File: src/rtl/disp_pkg.sv
// Shared types and sizing helpers for the multiplexed 7-segment scan driver.
package disp_pkg;

  typedef enum logic {
    GAP  = 1'b0,
    SHOW = 1'b1
  } state_t;

  // Widest digit count supported; narrower displays take the low bits.
  localparam logic [7:0] ALL_OFF = 8'hFF;

  function automatic int cnt_width(input int clk_div, input int blank_cycles);
    int m;
    m = (clk_div > blank_cycles) ? clk_div : blank_cycles;
    return ($clog2(m) < 1) ? 1 : $clog2(m);
  endfunction

  function automatic int idx_width(input int num_digits);
    return ($clog2(num_digits) < 1) ? 1 : $clog2(num_digits);
  endfunction

endpackage

File: src/rtl/display_scan_mux_lz.sv
// Leading-zero suppression mask: bit k set when digit k and everything above it are zero.
module lz_suppress_mask #(
  parameter int NUM_DIGITS = 4
) (
  input  logic [4*NUM_DIGITS-1:0] display_reg,
  input  logic                    lz_blank_en,
  output logic [NUM_DIGITS-1:0]   mask
);

  logic upper_zero;

  // Digit 0 is left out of the walk so a zero value still shows one "0".
  always_comb begin
    mask       = '0;
    upper_zero = 1'b1;
    for (int k = NUM_DIGITS - 1; k >= 1; k--) begin
      upper_zero = upper_zero & (display_reg[4*k +: 4] == 4'h0);
      mask[k]    = lz_blank_en & upper_zero;
    end
  end

endmodule

File: src/rtl/display_scan_mux.sv
// Time-multiplexed common-anode 7-segment driver with a double-buffered value,
// per-digit dead time and optional leading-zero blanking.
module display_scan_mux
  import disp_pkg::*;
#(
  parameter int NUM_DIGITS   = 4,
  parameter int CLK_DIV      = 50000,
  parameter int BLANK_CYCLES = 16
) (
  input  logic                    clk,
  input  logic                    rst_n,
  input  logic [4*NUM_DIGITS-1:0] value_in,
  input  logic                    value_valid,
  output logic                    value_ready,
  input  logic                    lz_blank_en,
  output logic [3:0]              nibble_out,
  output logic [NUM_DIGITS-1:0]   digit_en_n,
  output logic                    frame_start
);

  localparam int CW = cnt_width(CLK_DIV, BLANK_CYCLES);
  localparam int IW = idx_width(NUM_DIGITS);
  localparam logic [CW-1:0]         SHOW_LAST = CW'(CLK_DIV - 1);
  localparam logic [CW-1:0]         GAP_LAST  = CW'(BLANK_CYCLES - 1);
  localparam logic [IW-1:0]         IDX_LAST  = IW'(NUM_DIGITS - 1);
  localparam logic [NUM_DIGITS-1:0] OFF_N     = ALL_OFF[NUM_DIGITS-1:0];

  if (NUM_DIGITS < 1 || NUM_DIGITS > 8) begin : g_bad_digits
    $error("display_scan_mux: NUM_DIGITS must be in 1..8");
  end
  if (CLK_DIV < 2) begin : g_bad_div
    $error("display_scan_mux: CLK_DIV must be at least 2");
  end
  if (BLANK_CYCLES < 1) begin : g_bad_blank
    $error("display_scan_mux: BLANK_CYCLES must be at least 1");
  end

  logic [4*NUM_DIGITS-1:0] display_reg;
  logic [4*NUM_DIGITS-1:0] pending_reg;
  logic                    pending_full;
  logic [IW-1:0]           digit_idx;
  state_t                  state;
  logic [CW-1:0]           counter;
  logic [NUM_DIGITS-1:0]   lz_mask;
  logic [3:0]              cur_nibble;
  logic [NUM_DIGITS-1:0]   next_en_n;

  // Handshake: a value moves into pending_reg on any edge where value_valid
  // and value_ready are both high; value_ready is simply "pending slot empty".
  assign value_ready = ~pending_full;

  lz_suppress_mask #(
    .NUM_DIGITS(NUM_DIGITS)
  ) u_lz (
    .display_reg(display_reg),
    .lz_blank_en(lz_blank_en),
    .mask       (lz_mask)
  );

  always_comb begin
    cur_nibble = 4'h0;
    next_en_n  = OFF_N;
    for (int k = 0; k < NUM_DIGITS; k++) begin
      if (digit_idx == IW'(k)) begin
        cur_nibble   = display_reg[4*k +: 4];
        next_en_n[k] = lz_mask[k];
      end
    end
  end

  always_ff @(posedge clk or negedge rst_n) begin
    if (!rst_n) begin
      display_reg  <= '0;
      pending_reg  <= '0;
      pending_full <= 1'b0;
      digit_idx    <= '0;
      state        <= GAP;
      counter      <= '0;
      nibble_out   <= 4'h0;
      digit_en_n   <= OFF_N;
      frame_start  <= 1'b0;
    end else begin
      frame_start <= 1'b0;

      if (value_valid && !pending_full) begin
        pending_reg  <= value_in;
        pending_full <= 1'b1;
      end

      case (state)
        SHOW: begin
          if (counter == SHOW_LAST) begin
            digit_en_n <= OFF_N;
            counter    <= '0;
            state      <= GAP;
            if (digit_idx == IDX_LAST) begin
              digit_idx <= '0;
              // Frame boundary: the only point a new value may reach the display.
              if (pending_full) begin
                display_reg  <= pending_reg;
                pending_full <= 1'b0;
              end
            end else begin
              digit_idx <= digit_idx + 1'b1;
            end
          end else begin
            counter <= counter + 1'b1;
          end
        end
        default: begin
          if (counter == GAP_LAST) begin
            // Nibble and enable change together while every digit is dark.
            nibble_out  <= cur_nibble;
            digit_en_n  <= next_en_n;
            frame_start <= (digit_idx == '0);
            counter     <= '0;
            state       <= SHOW;
          end else begin
            counter <= counter + 1'b1;
          end
        end
      endcase
    end
  end

endmodule

File: config.mk
export PLATFORM = asap7
export DESIGN_NAME = display_scan_mux
export DESIGN_NICKNAME = d
export VERILOG_FILES = /design/src/rtl/disp_pkg.sv /design/src/rtl/display_scan_mux_lz.sv /design/src/rtl/display_scan_mux.sv
export SDC_FILE = /design/constraint.sdc
export NUM_CORES = 1
export LEC_CHECK = 0
export BUFFER_PORTS_ARGS = -buffer_cell BUFx2_ASAP7_75t_R
export CAP_MARGIN = 20
export CORE_MARGIN = 2
export CORE_UTILIZATION = 55
export CORNER = BC
export CTS_BUF_LIST = BUFx2_ASAP7_75t_R
export CTS_CLUSTER_DIAMETER = 8
export DETAILED_ROUTE_END_ITERATION = 7
export PLACE_DENSITY = 0.76
export RECOVER_POWER = 50
export SYNTH_ARGS = -nofsm -noshare
export SYNTH_HDL_FRONTEND = slang
export SYNTH_SLANG_ARGS = --single-unit
File: constraint.sdc
# times in ps, capacitances in fF
create_clock -name clk -period 205 [get_ports clk]
set_input_delay 20.5 -clock clk [delete_from_list [all_inputs] [get_ports clk]]
set_output_delay 20.5 -clock clk [all_outputs]
set_load 10 [all_outputs]
# ---- Word level (Yosys, flattened, before mapping)
# Index checks and enable logic that the tools add are counted.
dict set report totals {
  reg_bits 61
  inputBits 20
  output_inout_bits 10
}
dict set report op_classes {
  add_sub_neg 2
  n_eq_ne 6
  mux 25
  bitwise_logic 7
  reduce_logical 11
}
# operator count
set ops {}
lappend ops {{two-way mux 16 bit} 3}
lappend ops {{two-way mux 4 bit} 7}
lappend ops {{adder 16 x 1 -> 16 bit, second input constant} 1}
lappend ops {{== test 16 bit, second input constant} 1}
lappend ops {{== test 16 x 4 -> 1 bit, second input constant} 1}
lappend ops {{two-way mux 1 bit} 14}
lappend ops {{zero test 4 bit} 3}
lappend ops {{AND reduction 2 bit} 3}
lappend ops {{bitwise AND 1 bit} 5}
lappend ops {{== test 2 bit, second input constant} 2}
lappend ops {{AND reduction 4 bit} 1}
lappend ops {{adder 2 x 1 -> 2 bit, second input constant} 1}
lappend ops {{== test 2 x 1 -> 1 bit, second input constant} 1}
lappend ops {{zero test 2 bit} 1}
lappend ops {{two-way mux 2 bit} 1}
lappend ops {{inequality test 2 x 1 -> 1 bit, second input constant} 1}
lappend ops {{NOT 1 bit} 2}
lappend ops {{nonzero test 2 bit} 1}
lappend ops {{logical AND 1 bit} 1}
lappend ops {{zero test 1 bit} 1}

# ---- Depth between registers and ports, before layout
# Gate-level depths: netlist (run 1).
dict set report depth {
  depth_word 7
  mapped_depth 7
  ltp_nobuf 4
}

# ---- By module
# From an unflattened synthesis (run 1), not the netlist that was laid out.
dict set report hier_totals {
  hier_cells 286
  hier_area_um2 43.259
}
# module instances cells_per_inst area_each_um2
set by_module_without_submodules {}
lappend by_module_without_submodules {display_scan_mux 1 277 42.544}
lappend by_module_without_submodules {lz_suppress_mask 1 9 0.714}

# ---- Worst setup path before layout (run 1)
# Ideal clock, no wire load.
dict set report synth_timing {
  path_type {register to register}
  startpoint {register pending_full}
  endpoint {register display_reg[10]}
  setup_ps 15.1
  arrival_time_ps 195.0
  slack_ps -5.1
  path_stages_with_launch 7
  path_buffers 2
  path_cell_list {DFFASRHQNx1 > OR3x1 > OR5x1 > BUFx6f > BUFx6f > OA21x2 > AOI21x1}
}
dict set report synth_via {
  elab_chain_len 1
}
# item line_no
set synth_lines {}
lappend synth_lines {{start, declared} display_scan_mux.sv:40} ;# logic pending_full;
lappend synth_lines {{start signal, assigned} display_scan_mux.sv:75} ;# pending_full <= 1'b0;
lappend synth_lines {{start signal, assigned} display_scan_mux.sv:87} ;# pending_full <= 1'b1;
lappend synth_lines {{start signal, assigned} display_scan_mux.sv:101} ;# pending_full <= 1'b0;
lappend synth_lines {{AND reduction 4 bit (no source line)} n/a}
lappend synth_lines {{end signal, assigned} display_scan_mux.sv:100} ;# display_reg <= pending_reg;
lappend synth_lines {{end, declared} display_scan_mux.sv:38} ;# logic [4*NUM_DIGITS-1:0] display_reg;
# Every way passes these cells.
# A chain may end at the register's enable or synchronous reset.

# ---- Final worst setup path (run 1)
dict set report layout_timing {
  startpoint {register counter[15]}
  endpoint {register digit_en_n[3]}
}
dict set report layout_via {
  elab_chain_len 3
  word_cells_on_any_way 5
  classes_between {eq/ne: 3; reduce/logical: 2}
}
# item line_no
set layout_lines {}
lappend layout_lines {{start, declared} display_scan_mux.sv:43} ;# logic [CW-1:0] counter;
lappend layout_lines {{start signal, assigned} display_scan_mux.sv:107} ;# counter <= counter + 1'b1;
lappend layout_lines {{start signal, assigned} display_scan_mux.sv:119} ;# counter <= counter + 1'b1;
lappend layout_lines {{== test 16 bit / == test 16 x 4 -> 1 bit (equally long branches)} {display_scan_mux.sv:92, display_scan_mux.sv:111}}
lappend layout_lines {{inequality test 2 x 1 -> 1 bit (no source line) / nonzero test 2 bit (equally long branches)} n/a}
lappend layout_lines {{AND reduction 2 bit (no source line) *} n/a}
lappend layout_lines {{end signal, assigned} display_scan_mux.sv:114} ;# digit_en_n <= next_en_n;
lappend layout_lines {{end, declared} display_scan_mux.sv:17} ;# output logic [NUM_DIGITS-1:0] digit_en_n,
# Every way passes the cells marked *; elsewhere a longest branch is shown, timed or not.

==> results.yml, run 1 <==
outcome:
  outcome: "complete, no violations"
sta:
  period_minus_slack_ps: 196.7
  final.setup.tns_ps: 0
  final.setup_skew_ps: 4.052
  max_slew.worst_pin.slew_ps: 111.9
  hold_violations: 0
  setup_violators_final: 0
  rsz_0062_raised_after_global_routing: "no"
  layout_worst_path_cycle_share: 0.9593
  relSlewSlack: 0.6502
  fmax_ghz: 5.085
  timing_max_transition_violations_final: 0
routing:
  via_count: 2999
  routedWlPerCell_um: 1.506
  drt_pre_antenna_iters: 4
  post_drt_via_cell_ratio: 6.120
  detail-route-antenna-nets: 0
  route.detailed.drc: 0
  wl_um: 738
  detail_route.iter0.violations: 50
cells_and_area:
  antenna_cells_inserted: 0
  synthToLayoutAreaGrowth_pct: 25.00
  fraction_of_layout_cells_with_a_size_suffix_above_1: 0.3615
  finish.net_count: 441
  fillers: 402
setup_path:
  crit_fanout: 6
  ff2ff_path_depth: 5
  worst_ep_required_ps: 236
  startpoint_to_endpoint_class_of_the_critical_path: "register to register"
  r2r-end: "digit_en_n[3]"
  setup.worst_path.end_class: "register"
  worstPathArrival_ps: 227
  reg2reg_setup_slack_ps: 8
  r2r_start: "counter[15]"
  start_kind: "register"
logic_synthesis:
  asyncSetResetFlopFracSynth: 1.000
  ys_warn_count: 1
  synth_compound_gate_area_share: 0.2099
  synth-simple-area-share: 0.1727
  top_area_cells_in_the_synthesized_netlist: "DFFASRHQNx1 (53%), AO21x1 (6.4%), OA21x2 (6.0%), AOI21x1 (4.8%), NOR2x1 (4.2%)"
  yosys-top-cells-count: "DFFASRHQNx1 (61), AO21x1 (32), OA21x2 (26)"
  syn-instance-count: 277
  dominant_combinational_cell_family_by_area_after_synthesis: "compound AO/OA/AOI/OAI gates"
  ys_seq_area_frac: 0.5259
  synth.avg_cell_area_um2: 0.1587
  synth-xor-area-share: 0.02586
  ys_types: 32
  yosys_register_bits: 61
  synth_most_common_cell: "DFFASRHQNx1"
  synth_fa_ha_area_frac: 0
  ys_dominant_reg_cell: "DFFASRHQNx1"
  post-synth-top-area-cell: "DFFASRHQNx1"
  synth_area_um2: 43.97
  post-synth-top-area-fraction: 0.5259
hold_path:
  min-delay-path-class: "input pin to asynchronous set/reset pin"
cts:
  cts-resized-gates: 0
  cts.clk_slew.worst_paths_ps: 22
  tritoncts: "built"
  cts-htree-levels: 3
  clk_root_buffer_cell: "BUFx2"
  cts.sinks: 61
  worst_skew_pair.late_latency_ps: 45
  cts-root-to-sink-buffers: 2
  tritoncts_buffer_count: 9
pwr:
  static-leakage-power_nw: 29.22
  cellPowerDensity_nw_per_um2: 10580
  post-layout-total-power_uw: 581.3
  ir_drop_v: 0.003048
floorplanning:
  placementRows: 32
  die-width_um: 12.94
  die-area_um2: 167.5
  core_region_area_um2: 76.52
  num_io_pins: 30
  start_util: 0.5747
  fp.dieH_um: 12.94
grt:
  global_route.usage.total: 0.05748
  grt_pass1_wl_mm: 1.269
  grt_max_degree: 33
  grt_pass1_vias: 2775
  grt_remaining_overflow: 0
placement:
  io_buffers: 29
  routabilityCongestion: 0.5464
  dpl.hpwl_um: 550.6
flow_run:
  timing.max_cap.violations: 0
where the power goes:
| group | switching [mW] | internal (mW) | leakage [nW] |
|---|---|---|---|
| clock network | 0.163 | 0.0817 | 0.707 |
| registers | 0 | 0.293 | 6.79 |
| logic | 0.0253 | 0.0187 | 21.7 |
| total | 0.188 | 0.393 | 29.2 |
cells in the final DEF (no fill, tap or decap), drive strengths merged, types with 6 or more instances in the layout:
master / n
AND3: 6
AND5: 6
AO21: 32
AOI21: 18
BUF: 102
DFFASRHQN: 61
INV: 27
NAND2: 13
NOR2: 22
OA21: 26
OAI21: 7
OR3: 10
TIEHI: 61
worst max-delay path: stages (launching register included):
cell	delay [ps]
DFFASRHQNx1	58
AND5x1	32
AO22x1	31
NAND2x1	25
BUFx3	21
OA21x2	16
timing repair:
| item | 4_1_cts | 5_1_grt |
|---|---|---|
| hold buffers | 35 | 0 |
| hold endpoints to repair | 42 | 0 |
| setup buffers | 0 | 5 |
| setup endpoints to repair | 0 | 13 |
worst max path at each step:
stage	slack [ps]	from	cells past startpoint	end
global placement	12	counter[9]	5	display_reg[11]
global route	4	counter[14]	5	digit_en_n[3]
CTS	5	counter[2]	5	display_reg[8]
finish	8	counter[15]	5	digit_en_n[3]
floorplan	-0.4	counter[0]	5	counter[12]
detailed placement	10	counter[2]	5	display_reg[10]
layer usage:
layer,GRT usage,wire [um]
M2,0.1247,279
M3,0.1168,379
M4,0.01999,57
M5,0.01950,22
M6,0,0
M7,0,0
cells by family (layout without fill, tap and decap cells):
group / count (synthesis) / after routing
AND/OR/NAND/NOR: 78 / 78
AO/OA/AOI/OAI: 90 / 90
XOR/XNOR: 7 / 7
flip-flops: 61 / 61
other: 1 / 61
buffers and inverters: 40 / 129
final cells by class:
type                       count  area (um^2)  area share
multi-input combinational    175        17.96      0.3268
sequential                    61        23.12      0.4207
tap                           64        1.866     0.03395
clock inverter                 5       0.3499    0.006366
timing repair buffer          91        7.232      0.1316
inverter                      22       0.9623     0.01751
clock buffer                  11       0.8019     0.01459
tie                           61        2.668     0.04854
through the flow:
stage	util	instance area [um^2]	hold slack [ps]	setup slack (ps)	cells
6_report	0.7184	54.97	1.649	8.340	490
2_1_floorplan	-	46.60	-5.292	-0.4300	337
4_1_cts	0.7123	54.50	3.058	5.467	485
3_3_place_gp	0.6639	50.80	35.19	11.66	434
5_1_grt	0.7184	54.97	2.473	3.535	490
3_5_place_dp	0.6639	50.80	35.35	10.10	434
Note: power is estimated with default switching activity, not from simulation.
==> run 2: changes to the inputs <==
Settings changed: CORE_ASPECT_RATIO set to 1.1.
==> run 2 against run 1 <==
Effect of this change: register-to-register slack worse by 3 ps; via count is 1.2% higher; die area about the same; clock-buffer cell count shrank 2; design area is 0.66% higher; fmax down 1.5%; wire length rose by 3.0%; worst hold slack improved by 2.6 ps; sequential power about the same; highest routed layer unchanged.
==> results.yml, run 2 (same netlist as run 1, synthesis figures left out) <==
cts:
  cts-htree-levels: 3
  cts-root-to-sink-buffers: 2
  clk_root_buffer_cell: "BUFx2"
  tritoncts_buffer_count: 9
  worst_skew_pair.late_latency_ps: 46
  tritoncts: "built"
  cts.sinks: 61
  cts.clk_slew.worst_paths_ps: 24
sta:
  fmax_ghz: 5.007
  setup_violators_final: 0
  final.setup.tns_ps: 0
  relSlewSlack: 0.5486
  layout_worst_path_cycle_share: 0.9742
  hold_violations: 0
  rsz_0062_raised_after_global_routing: "no"
  max_slew.worst_pin.slew_ps: 144.4
  period_minus_slack_ps: 199.7
  final.setup_skew_ps: 3.922
  timing_max_transition_violations_final: 0
placement:
  routabilityCongestion: 0.5635
  io_buffers: 29
  dpl.hpwl_um: 541.6
  dpl-instance-area_um2: 50.91
pwr:
  power.share.switching: 0.3411
  share_comb_of_total_power: 0.076
  seq_power_share: 0.498
  cellPowerDensity_nw_per_um2: 10640
  internal_power_uw: 387.9
  ir_drop_v: 0.003324
  static-leakage-power_nw: 29.44
  clock_power_frac: 0.425
  switchingPower_uw: 200.9
floorplanning:
  num_io_pins: 30
  die-width_um: 12.53
  start_util: 0.5686
  die-area_um2: 167.6
  fp.dieH_um: 13.38
  placementRows: 34
  core_region_area_um2: 77.33
cells_and_area:
  finish.net_count: 444
  synthToLayoutAreaGrowth_pct: 25.83
  most_used_cells_in_the_layout_excluding_fill_and_tap_cells: "BUFx2 (77), DFFASRHQNx1 (61), TIEHIx1 (61)"
  antenna_cells_inserted: 0
  most_common_library_cell_in_the_layout_ignoring_fill_and_taps: "BUFx2"
  fraction_of_layout_cells_with_a_size_suffix_above_1: 0.3660
  fin_area_um2: 55.33
setup_path:
  critical_path.cell_chain: "AND5x1, AO22x1, NAND2x1, BUFx3, AND3x1"
  setup.worst_path.end_class: "register"
  critPathBufInv: 1
  startpoint_to_endpoint_class_of_the_critical_path: "register to register"
  start_kind: "register"
  timing.critical_path.slowest_cell_delay_ps: 59
  crit_fanout: 5
  worst_path_max_delay_cell: "DFFASRHQNx1"
  worstPathArrival_ps: 233
  path_delay_family: "simple AND/OR/NAND/NOR gates"
  worst_ep_required_ps: 238
routing:
  detail_route.iter0.violations: 93
  drt_pre_antenna_iters: 3
  wl_um: 760
  route.detailed.drc: 0
  post_drt_via_cell_ratio: 6.107
  routedWlPerCell_um: 1.529
  detail-route-antenna-nets: 0
  via_count: 3035
grt:
  grt_pass1_wl_mm: 1.297
  grt_pass1_vias: 2896
  global_route.usage.total: 0.05945
  grt_remaining_overflow: 0
  grt_max_degree: 42
outcome:
  outcome: "complete, no violations"
flow_run:
  timing.max_cap.violations: 0
hold_path:
  min-delay-path-class: "input pin to asynchronous set/reset pin"
## run 2: changes by cell type in the layout (fill, tap and decap cells not counted), sizes merged
cell	delta
BUF	+1
INV	+2
## run 2: routing by layer
layer,vias to the layer above,GRT usage,routed length (um)
M1,1189,-,-
M2,1686,0.1244,266
M3,142,0.1188,396
M4,18,0.02793,75
M5,0,0.02053,23
M6,0,0,0
M7,-,0,0
## run 2: worst min-delay path, stage by stage
cell,delay (ps)
BUFx2,10
BUFx2,11
BUFx2,11
BUFx2,19
## run 2: stage by stage
step                worst slack, ps  cells  power [mW]  hold slack, ps  utilization
global placement              9.688    438      0.3322           32.31       0.6584
floorplan                   -0.4300    337      0.3144          -5.292            -
detailed placement            7.408    438      0.3324           32.19       0.6584
global route                 0.2769    497      0.6082           1.799       0.7155
finish                        5.295    497      0.5888           4.208       0.7155
CTS                           1.178    492      0.5892           4.767       0.7093
## run 2: layout make-up
class	count	area (um^2)
sequential	61	23.12
clock inverter	7	0.5103
inverter	22	0.9623
fill	397	22.00
multi-input combinational	175	17.96
tie	61	2.668
clock buffer	9	0.6561
timing repair buffer	94	7.465
tap	68	1.983
## run 2: power by group through the flow
stage,logic [mW],registers (mW),clock network [mW]
floorplan,0.0114,0.303,0
global placement,0.0292,0.303,0
detailed placement,0.0294,0.303,0
CTS,0.0449,0.293,0.251
global route,0.0482,0.293,0.267
finish,0.0450,0.293,0.250
## run 2: final timing paths
kind,from,end,depth (start not counted),slack (ps)
hold reg to reg,pending_reg[7],display_reg[7],1,39
max in group asynchronous,rst_n,pending_reg[5],5,116
setup reg to reg,counter[15],counter[4],5,5
setup / recovery,counter[15],counter[4],5,5
hold / removal,rst_n,digit_en_n[3],4,4
min in group clk,value_in[10],pending_reg[10],4,8
## run 2: repair_timing
action                     4_1_cts  5_1_grt
hold endpoints to repair        37        0
setup endpoints to repair        0       18
gates resized for setup          0        0
hold buffers                    38        0
setup buffers                    0        5
